--- config.mk ---
export PLATFORM = asap7
export DESIGN_NAME = lives_tracker
export DESIGN_NICKNAME = d
export VERILOG_FILES = /design/src/rtl/lives_tracker.sv
export SDC_FILE = /design/constraint.sdc
export NUM_CORES = 1
export LEC_CHECK = 0
export ABC_AREA = 1
export BUFFER_PORTS_ARGS = -buffer_cell BUFx2_ASAP7_75t_R
export CAP_MARGIN = 20
export CORE_UTILIZATION = 62
export CORNER = BC
export CTS_CLUSTER_DIAMETER = 40
export CTS_CLUSTER_SIZE = 24
export DETAILED_ROUTE_END_ITERATION = 8
export PLACE_DENSITY = 0.82
export SYNTH_ARGS = -nofsm -noshare
export SYNTH_HDL_FRONTEND = slang
export SYNTH_SLANG_ARGS = --single-unit
--- constraint.sdc ---
# times in ps, capacitances in fF
create_clock -name clk -period 285 [get_ports clk]
set_clock_uncertainty 10 [all_clocks]
set_input_delay 0 -clock clk [delete_from_list [all_inputs] [get_ports clk]]
set_output_delay 0 -clock clk [all_outputs]
set_load 1 [all_outputs]
--- src/rtl/lives_tracker.sv ---
// lives_tracker
//   Keeps the player's life count for a red-light / green-light game.
//   A free-running prescaler produces a one-clk game tick. On a tick, moving
//   while the light is red costs a life and starts a short invulnerability
//   window. add_life grants a bonus life, saturating at MAX_LIVES.
//
// Ports
//   clk        system clock, all state changes on its rising edge
//   reset      asynchronous, active-high reset
//   start      level request to begin or restart a game (sampled every clk)
//   move       player is moving (sampled on tick)
//   red        light is red (sampled on tick)
//   add_life   bonus-life request (sampled on tick)
//   lives      remaining lives (registered)
//   led_n      active-low thermometer, bit i low iff lives > i
//   hit        one-clk pulse on each life loss
//   game_over  high while in OVER
//   state      FSM state code
//
// state | meaning
// IDLE  | waiting for start after reset
// PLAY  | game running, violations cost a life
// GRACE | invulnerable for GRACE_TICKS ticks after a life loss
// OVER  | no lives left, waiting for start
module lives_tracker #(
  parameter int MAX_LIVES   = 3,
  parameter int LW          = 2,
  parameter int TICK_DIV    = 25000000,
  parameter int GRACE_TICKS = 2
) (
  input  logic                 clk,
  input  logic                 reset,
  input  logic                 start,
  input  logic                 move,
  input  logic                 red,
  input  logic                 add_life,
  output logic [LW-1:0]        lives,
  output logic [MAX_LIVES-1:0] led_n,
  output logic                 hit,
  output logic                 game_over,
  output logic [1:0]           state
);

  typedef enum logic [1:0] {
    IDLE  = 2'd0,
    PLAY  = 2'd1,
    GRACE = 2'd2,
    OVER  = 2'd3
  } state_t;

  localparam int PW = (TICK_DIV > 1) ? $clog2(TICK_DIV) : 1;
  localparam logic [PW-1:0] PRESC_LAST = PW'(TICK_DIV - 1);
  localparam logic [LW-1:0] MAX_L      = LW'(MAX_LIVES);
  localparam logic [7:0]    GRACE_LOAD = 8'(GRACE_TICKS);

  state_t        cur_state, nxt_state;
  logic [LW-1:0] nxt_lives;
  logic          nxt_hit;
  logic [PW-1:0] presc, nxt_presc;
  logic [7:0]    grace_cnt, nxt_grace;
  logic          tick;
  logic          violation;
  logic [LW-1:0] lives_inc;

  assign tick      = (presc == PRESC_LAST);
  assign violation = tick && move && red;
  assign lives_inc = (lives >= MAX_L) ? MAX_L : lives + LW'(1);

  always_ff @(posedge clk or posedge reset) begin
    if (reset) begin
      cur_state <= IDLE;
      lives     <= MAX_L;
      hit       <= 1'b0;
      presc     <= '0;
      grace_cnt <= '0;
    end else begin
      cur_state <= nxt_state;
      lives     <= nxt_lives;
      hit       <= nxt_hit;
      presc     <= nxt_presc;
      grace_cnt <= nxt_grace;
    end
  end

  always_comb begin
    nxt_state = cur_state;
    nxt_lives = lives;
    nxt_hit   = 1'b0;
    nxt_presc = tick ? '0 : presc + PW'(1);
    nxt_grace = grace_cnt;

    // start wins over anything else happening in the same cycle
    if (start) begin
      nxt_state = PLAY;
      nxt_lives = MAX_L;
      nxt_presc = '0;
      nxt_grace = '0;
    end else begin
      case (cur_state)
        PLAY: begin
          if (violation) begin
            nxt_hit = 1'b1;
            if (add_life) begin
              // bonus cancels the loss, but the hit still opens a grace window
              nxt_state = GRACE;
              nxt_grace = GRACE_LOAD;
            end else if (lives > LW'(1)) begin
              nxt_lives = lives - LW'(1);
              nxt_state = GRACE;
              nxt_grace = GRACE_LOAD;
            end else begin
              nxt_lives = '0;
              nxt_state = OVER;
            end
          end else if (tick && add_life) begin
            nxt_lives = lives_inc;
          end
        end
        GRACE: begin
          if (tick) begin
            nxt_grace = grace_cnt - 8'd1;
            if (grace_cnt <= 8'd1) begin
              nxt_grace = '0;
              nxt_state = PLAY;
            end
            if (add_life) nxt_lives = lives_inc;
          end
        end
        OVER: begin
          nxt_lives = '0;
        end
        default: begin
        end
      endcase
    end
  end

  always_comb begin
    led_n = '1;
    for (int i = 0; i < MAX_LIVES; i++) begin
      led_n[i] = (int'(lives) <= i);
    end
  end

  assign game_over = (cur_state == OVER);
  assign state     = cur_state;

endmodule

==> out/metrics.yaml, run 1 <==
synth:
  synth-seq-cells: 38
  synth.distinct_cells: 31
  syn_avg_cell_area_sq_um: 0.128
  syn-cell-area_sq_um: 39.9
  synth_compound_area_frac: 0.152
  seq_area_frac_synth: 0.361
  synthAdderAreaFrac: 0
  yosysWarningCount: 1
  synth_simple_gate_area_share: 0.406
  synth_xor_area_frac: 0.00804
  netlist_instances: 311
  synth_comb_area_leader: "simple AND/OR/NAND/NOR gates"
timing:
  finalSetupTns_ps: 0
  rsz0062_at_grt: "no"
  setup_slack_ps: 44.8
  drv_slew: 0
  tightest_slew_ps: 54.3
  setup_viol: 0
  slew_headroom: 0.830
  fin_crit_sh: 0.843
  period_needed_ps: 240
  max_freq_mhz: 4160
  hold_viol_final: 0
critical_path:
  rr_startpoint: "presc[9]"
  reg2reg_slack_ps: 45
  crit_cells: 10
  crit_path_cell_trace: "INVx2, NOR2x1, NAND2x2, NOR2x1, NAND2x1, NOR2x1, NOR2x2, INVx2, AO21x1, NOR2x1"
  end_kind: "flop"
  crit_path_end: "presc[21]"
  crit_path_top_delay_cell: "DFFASRHQNx1"
  arrival_ps: 257
  regToRegEndpoint: "presc[21]"
  cp_max_fo: 10
  start_kind: "flop"
  reg2regPathDepth: 10
  max_stage_delay_ps: 62
  required_ps: 302
  path_delay_family: "simple AND/OR/NAND/NOR gates"
  path_class: "reg -> reg"
  crit_top_cell: "NOR2x1"
  worstPathBufferInverterCount: 2
  crit_start: "presc[9]"
job:
  drv_cap: 0
drt:
  drc: 0
  ant_nets: 0
  drtPass1Iterations: 3
  via_count: 2723
  wl_m3_um: 354
  drt_iter0_drc: 54
  via_per_inst: 6.26
  drt-wirelength-per-cell_um: 1.58
  wirelength_um: 686
  drt-m2-wl_um: 263
  m4_length_um: 56
power:
  ir_drop_uv: 2560
  p_per_area_nw_per_um2: 6490
  power.leakage_nw: 22.0
hold_path:
  hold_path.class: "in -> reg"
clock_network:
  clkTransAtPathRegs_ps: 28
  numCtsBuffers: 5
  clock-root-buffer: "BUFx2"
  clk_latency_ps: 40
  tritoncts: "built"
  ctsResizeCount: 0
  clock-sinks: 38
  cts_buffer_depth: 2
  cts_max_level: 2
placed_design:
  port_buffers: 14
  place.gp.congestion: 0.553
  place_worst_setup_slack_ps: 51.6
  dp_hpwl_um: 530
final_layout:
  layout_commonest_cell: "NAND2x1"
  fill_cells: 331
  n_antenna_cell: 0
  drive_gt1_frac: 0.260
  final_cell_mix: "40 x NAND2x1, 39 x NOR2x1, 38 x DFFASRHQNx1, 38 x TIEHIx1, 35 x INVx1"
  nets: 382
  syn2layout_area_growth_pct: 13.6
die:
  die_w_um: 10.0
  coreArea_sq_um: 62.6
  die_area_sq_um: 100
  io-pin-count: 15
  start_util: 0.638
  die_height_um: 10.0
  placementRows: 29
global_route:
  grt_max_degree: 23
  grt_pass1_vias: 2525
  grt_pass1_wl_mm: 1.15
  track_usage: 0.0888
  globalRouteOverflowTotal: 0
outcome:
  status: "completed"
-- worst min-delay path by stage --
stage / end / cells past startpoint / startpoint
floorplan: state[0] / 3 / add_life
global placement: presc[1] / 2 / reset
detailed placement: presc[1] / 2 / reset
CTS: lives[0] / 5 / red
global route: lives[0] / 5 / red
finish: lives[0] / 5 / red
-- report_power, final --
group	total (mW)	internal, mW	switching (mW)
clock	0.113	0.0434	0.0693
combinational	0.0556	0.0201	0.0355
sequential	0.126	0.121	0.00470
-- cell families (layout without fill, tap and decap cells) --
kind of cell / count (synthesis) / after routing
simple gates: 162 / 162
compound gates: 55 / 55
buf+inv: 53 / 82
flops: 38 / 38
xor+xnor: 2 / 2
other cells: 1 / 38
-- what timing repair did --
| item | in CTS | in global routing |
|---|---|---|
| setup buffers | 0 | 0 |
| endpoints found under the setup margin | 0 | 0 |
| hold buffers | 12 | 0 |
| hold endpoints to repair | 39 | 0 |
-- registers in the layout (all words and copies together), names as in the netlist --
| register | flops |
|---|---|
| hit | 1 |
| state | 2 |
| grace_cnt | 8 |
| lives | 2 |
| presc | 25 |
-- through the flow --
stage	area [sq um]	hold slack (ps)	utilization	std cells	power, mW
after floorplan	41.5	9.12	-	348	0.174
after global placement	43.8	17.3	0.699	415	0.181
after detailed placement	43.8	17.6	0.699	415	0.181
after CTS	45.3	0.750	0.724	435	0.296
after global routing	45.3	0.454	0.724	435	0.305
final	45.3	1.96	0.724	435	0.294
-- worst reg2reg max path: stages (launching register included) --
cell	delay, ps
DFFASRHQNx1	62
INVx2	15
NOR2x1	13
NAND2x2	15
NOR2x1	12
NAND2x1	12
NOR2x1	17
NOR2x2	22
INVx2	17
AO21x1	21
NOR2x1	9
-- cell usage after synthesis, drive strengths merged --
cell type,instances,area share
OR2,3,0.0066
XOR2,2,0.0080
OAI21,22,0.064
AO22,1,0.0033
OR3,2,0.0044
AND2,14,0.032
OA21,8,0.020
INV,47,0.058
BUF,6,0.014
AOI21,8,0.023
AO21,12,0.026
NOR2,48,0.12
AOI211,2,0.0088
NAND2,52,0.13
AND4,2,0.0055
NOR3,2,0.0080
DFFASRHQN,38,0.36
OA211,2,0.0058
AND3,26,0.057
NAND3,6,0.024
TIEHI,1,0.0011
OR4,7,0.018
-- area by class of cell --
class / instances / area (sq um) / share of cell area
flip-flops and latches: 38 / 14.4 / 0.318
inverters: 47 / 2.32 / 0.0511
multi-input cells: 219 / 22.6 / 0.498
tie cells: 38 / 1.66 / 0.0367
clock buffers: 6 / 0.539 / 0.0119
clock inverters: 2 / 0.146 / 0.00322
repair buffers: 27 / 1.98 / 0.0437
well taps: 58 / 1.69 / 0.0373
-- routing by layer --
metal  vias up  track usage  part of all wire
M1        1084            -                 -
M2        1514        0.208              0.38
M3         114        0.184              0.52
M4          11       0.0192             0.082
M5           0       0.0209             0.015
M6           0            0                 0
M7           -            0                 0
Note: power is estimated with default switching activity, not from simulation.
==> inputs of run 2 (changes only) <==
CORE_UTILIZATION = 56   (was 62)
PLACE_DENSITY = 0.79   (was 0.82)
clock period = 210 ps   (was 285 ps; I/O delays follow)
==> out/metrics.yaml, run 2 (same netlist as run 1, synthesis figures left out) <==
critical_path:
  start_kind: "flop"
  end_kind: "flop"
  path_class: "reg -> reg"
  arrival_ps: 236
  required_ps: 228
  cp_max_fo: 7
clock_network:
  cts_max_level: 2
  clkTransAtPathRegs_ps: 29
  clock-root-buffer: "BUFx2"
  clock-sinks: 38
  clk_latency_ps: 41
  cts_buffer_depth: 2
  tritoncts: "built"
  numCtsBuffers: 5
outcome:
  status: "complete, but fails checks"
  failed_checks: "setup timing"
timing:
  fin_crit_sh: 1.04
  setup_slack_ps: -7.81
  period_needed_ps: 218
  setup_viol: 18
  rsz0062_at_grt: "yes"
  slew_headroom: 0.852
  hold_viol_final: 0
  max_freq_mhz: 4590
  drv_slew: 0
  tightest_slew_ps: 47.4
  finalSetupTns_ps: -104
drt:
  via_per_inst: 6.05
  wirelength_um: 819
  drtPass1Iterations: 3
  ant_nets: 0
  drc: 0
  drt-wirelength-per-cell_um: 1.60
  via_count: 3093
  drt_iter0_drc: 35
final_layout:
  n_antenna_cell: 0
  final_cell_mix: "67 x BUFx3, 39 x NOR2x1, 38 x DFFASRHQNx1, 38 x TIEHIx1, 37 x NAND2x1"
  top_register: "presc"
  syn2layout_area_growth_pct: 31.8
  largest_reg_flops: 25
  layout_commonest_cell: "BUFx3"
  nets: 456
  top_regs: "presc x25, grace_cnt x8"
  drive_gt1_frac: 0.392
  instances_no_fill: 511
placed_design:
  place.gp.congestion: 0.595
  post-place-cells: 469
  dp_hpwl_um: 592
  port_buffers: 14
  place_worst_setup_slack_ps: -4.71
die:
  coreArea_sq_um: 67.8
  io-pin-count: 15
  die_w_um: 10.4
  start_util: 0.589
  placementRows: 30
  die_height_um: 10.4
  die_area_sq_um: 109
global_route:
  track_usage: 0.0945
  use_m3: 0.213
  globalRouteOverflowTotal: 0
  grt_max_degree: 17
  grt_pass1_vias: 2942
  globalRoutem4Util: 0.0169
  gr-max-usage-layer: "M3"
  m2_usage: 0.203
  grt_pass1_wl_mm: 1.34
power:
  p_per_area_nw_per_um2: 8250
  power.leakage_nw: 32.1
  ir_drop_uv: 3400
hold_path:
  hold_path.class: "in -> reg"
job:
  drv_cap: 0
[run 2: cell count changes in the layout (fill, tap and decap cells not counted), sizes merged]
| cell | delta |
|---|---|
| BUF | +75 |
| INV | -1 |
[run 2: per-layer routing]
metal | part of all wire | wire [um]
M2 | 0.35 | 286
M3 | 0.57 | 464
M4 | 0.065 | 53
M5 | 0.018 | 15
M6 | 0 | 0
M7 | 0 | 0
[run 2: stage by stage]
stage	util	power [mW]	instance area [sq um]	hold WS, ps
after floorplan	-	0.236	41.6	9.12
after global placement	0.714	0.254	48.4	18.0
after detailed placement	0.714	0.255	48.4	18.9
after CTS	0.764	0.432	51.8	2.04
after global routing	0.776	0.451	52.6	0.275
final	0.776	0.434	52.6	0.640
[run 2: report_power, final]
part           internal [mW]  switching, mW
clock                 0.0746         0.0984
sequential             0.164        0.00513
combinational         0.0382         0.0533
[run 2: worst paths after layout]
path	slack, ps	end	cells past startpoint	start
worst min-delay path	0.6	lives[1]	7	add_life
worst max register to register	-8	grace_cnt[2]	9	presc[14]
worst max-delay path	-8	grace_cnt[2]	9	presc[14]
worst min register to register	39	grace_cnt[1]	1	grace_cnt[1]
max in group asynchronous	137	presc[17]	7	reset
min in group asynchronous	6	lives[0]	6	reset
[run 2: critical path, stage by stage, from the launching register on]
cell and delay [ps]:
DFFASRHQNx1 57, INVx1 19, AND3x1 27, NAND2x2 9
NOR2x2 9, AOI21x1 11, INVx2 9, NAND2x2 13
OR2x6 27, OAI21x1 11
[run 2: final cells by class]
class                           count  area [sq um]
Inverter                           47          2.33
Sequential cell                    38          14.4
Clock inverter                      1         0.102
Tie cell                           38          1.66
Multi-Input combinational cell    219          23.0
Fill cell                         321          15.2
Timing Repair Buffer              101          8.70
Clock buffer                        7         0.671
Tap cell                           60          1.75
[run 2: timing repair]
| item | 4_1_cts | 5_1_grt |
|---|---|---|
| setup buffers | 12 | 7 |
| hold buffers | 15 | 0 |
| pin swaps | 19 | 16 |
| gates resized for setup | 6 | 3 |
| setup endpoints to repair | 20 | 27 |
| hold endpoints to repair | 41 | 0 |
==> inputs of run 3 (changes only) <==
CORE_ASPECT_RATIO = 0.8   (was unset)
==> out/metrics.yaml, run 3 (same netlist as run 1, synthesis figures left out) <==
outcome:
  status: "complete, but fails checks"
  failed_checks: "setup timing"
timing:
  period_needed_ps: 216
  rsz0062_at_grt: "yes"
  fin_crit_sh: 1.03
  slew_headroom: 0.793
  hold_viol_final: 0
  drv_slew: 0
  setup_viol: 21
  max_freq_mhz: 4630
  setup_slack_ps: -5.86
  tightest_slew_ps: 66.1
global_route:
  grt_pass1_vias: 2778
  globalRouteOverflowTotal: 0
  track_usage: 0.0889
  grt_pass1_wl_mm: 1.25
  grt_max_degree: 30
critical_path:
  end_kind: "flop"
  crit_top_cell: "NAND2x2"
  max_stage_delay_ps: 53
  arrival_ps: 234
  cp_max_fo: 5
  crit_path_cell_trace: "NOR2x2, NAND2x2, INVx6, NAND2x2, NOR2x2, NAND2x2, NOR2x2, NAND2x2, OA21x2, AND2x4"
  crit_path_top_delay_cell: "DFFASRHQNx1"
  start_kind: "flop"
  path_class: "reg -> reg"
  required_ps: 228
power:
  finalPower_mw: 0.411
  ir_drop_uv: 3140
  p_per_area_nw_per_um2: 8020
  power.leakage_nw: 30.8
drt:
  via_per_inst: 6.05
  drc: 0
  wirelength_um: 761
  drt_iter0_drc: 43
  via_count: 2991
  drt-wirelength-per-cell_um: 1.54
  ant_nets: 0
  drtPass1Iterations: 3
final_layout:
  final-seq-area_sq_um: 14.4
  nets: 445
  fill_cells: 342
  top_register: "presc"
  layout_commonest_cell: "BUFx3"
  top_regs: "presc x25, grace_cnt x8"
  drive_gt1_frac: 0.370
  largest_reg_flops: 25
  multi_input_area_sq_um: 23.1
  syn2layout_area_growth_pct: 28.4
  final_cell_mix: "62 x BUFx3, 39 x NAND2x1, 39 x NOR2x1, 38 x DFFASRHQNx1, 38 x TIEHIx1"
  n_antenna_cell: 0
  stdcell_area_sq_um: 51.2
clock_network:
  cts_buffer_depth: 2
  clkTransAtPathRegs_ps: 28
  cts_max_level: 2
  clock-root-buffer: "BUFx2"
  numCtsBuffers: 5
  clock-sinks: 38
  tritoncts: "built"
  clk_latency_ps: 40
placed_design:
  place.gp.congestion: 0.546
  port_buffers: 14
  post_dp_cell_area_sq_um: 48.5
  dp_hpwl_um: 582
die:
  start_util: 0.583
  die_w_um: 11.4
  coreArea_sq_um: 68.5
  io-pin-count: 15
  die_height_um: 9.55
  placementRows: 27
  die_area_sq_um: 109
hold_path:
  hold_path.class: "in -> reg"
job:
  drv_cap: 0
## run 3: layout make-up
cell class | count | area share
inverter | 47 | 0.0452
multi-input combinational | 220 | 0.450
sequential | 38 | 0.281
tap | 54 | 0.0307
tie | 38 | 0.0324
clock buffer | 6 | 0.0105
timing repair buffer | 89 | 0.147
clock inverter | 2 | 0.00284
## run 3: worst paths after layout
kind,startpoint,endpoint,slack (ps),cells past startpoint
max,presc[1],presc[20],-6,10
min,red,lives[0],0.8,5
max reg2reg,presc[1],presc[20],-6,10
min reg2reg,grace_cnt[1],grace_cnt[1],40,1
max in group asynchronous,reset,lives[1],160,6
min in group asynchronous,reset,grace_cnt[5],1,6
## run 3: worst max-delay path: cells and delay by family, from the launching register on
kind                   cells  cell delay (ps)
flip-flops                 1               53
buffers and inverters      1                9
AO/OA/AOI/OAI              1               19
AND/OR/NAND/NOR            8              111
## run 3: layer usage
| metal | wire length [um] | GRT usage |
|---|---|---|
| M7 | 0 | 0 |
| M5 | 8 | 0.0142 |
| M6 | 0 | 0 |
| M2 | 288 | 0.206 |
| M4 | 84 | 0.0181 |
| M3 | 380 | 0.190 |
## run 3: power breakdown
part | internal (mW) | switching (mW)
sequential | 0.164 | 0.00521
combinational | 0.0335 | 0.0517
clock | 0.0591 | 0.0972
## run 3: per-stage QoR
stage	std cells	hold WS [ps]	setup slack [ps]	setup TNS, ps	util
6_report	494	0.763	-5.86	-77.9	0.748
5_1_grt	494	0.887	-12.3	-212	0.748
2_1_floorplan	348	9.12	-10.7	-65.2	-
4_1_cts	490	0.539	-6.58	-68.1	0.741
3_3_place_gp	464	6.51	-3.36	-24.3	0.708
3_5_place_dp	464	6.54	-6.42	-58.2	0.708
## run 3: timing repair
item | CTS | global route
pin swaps | 12 | 5
endpoints found under the setup margin | 22 | 24
hold endpoints to repair | 21 | 0
hold buffers | 11 | 0
gates cloned | 1 | 0
gates resized for setup | 2 | 2
setup buffers | 6 | 4
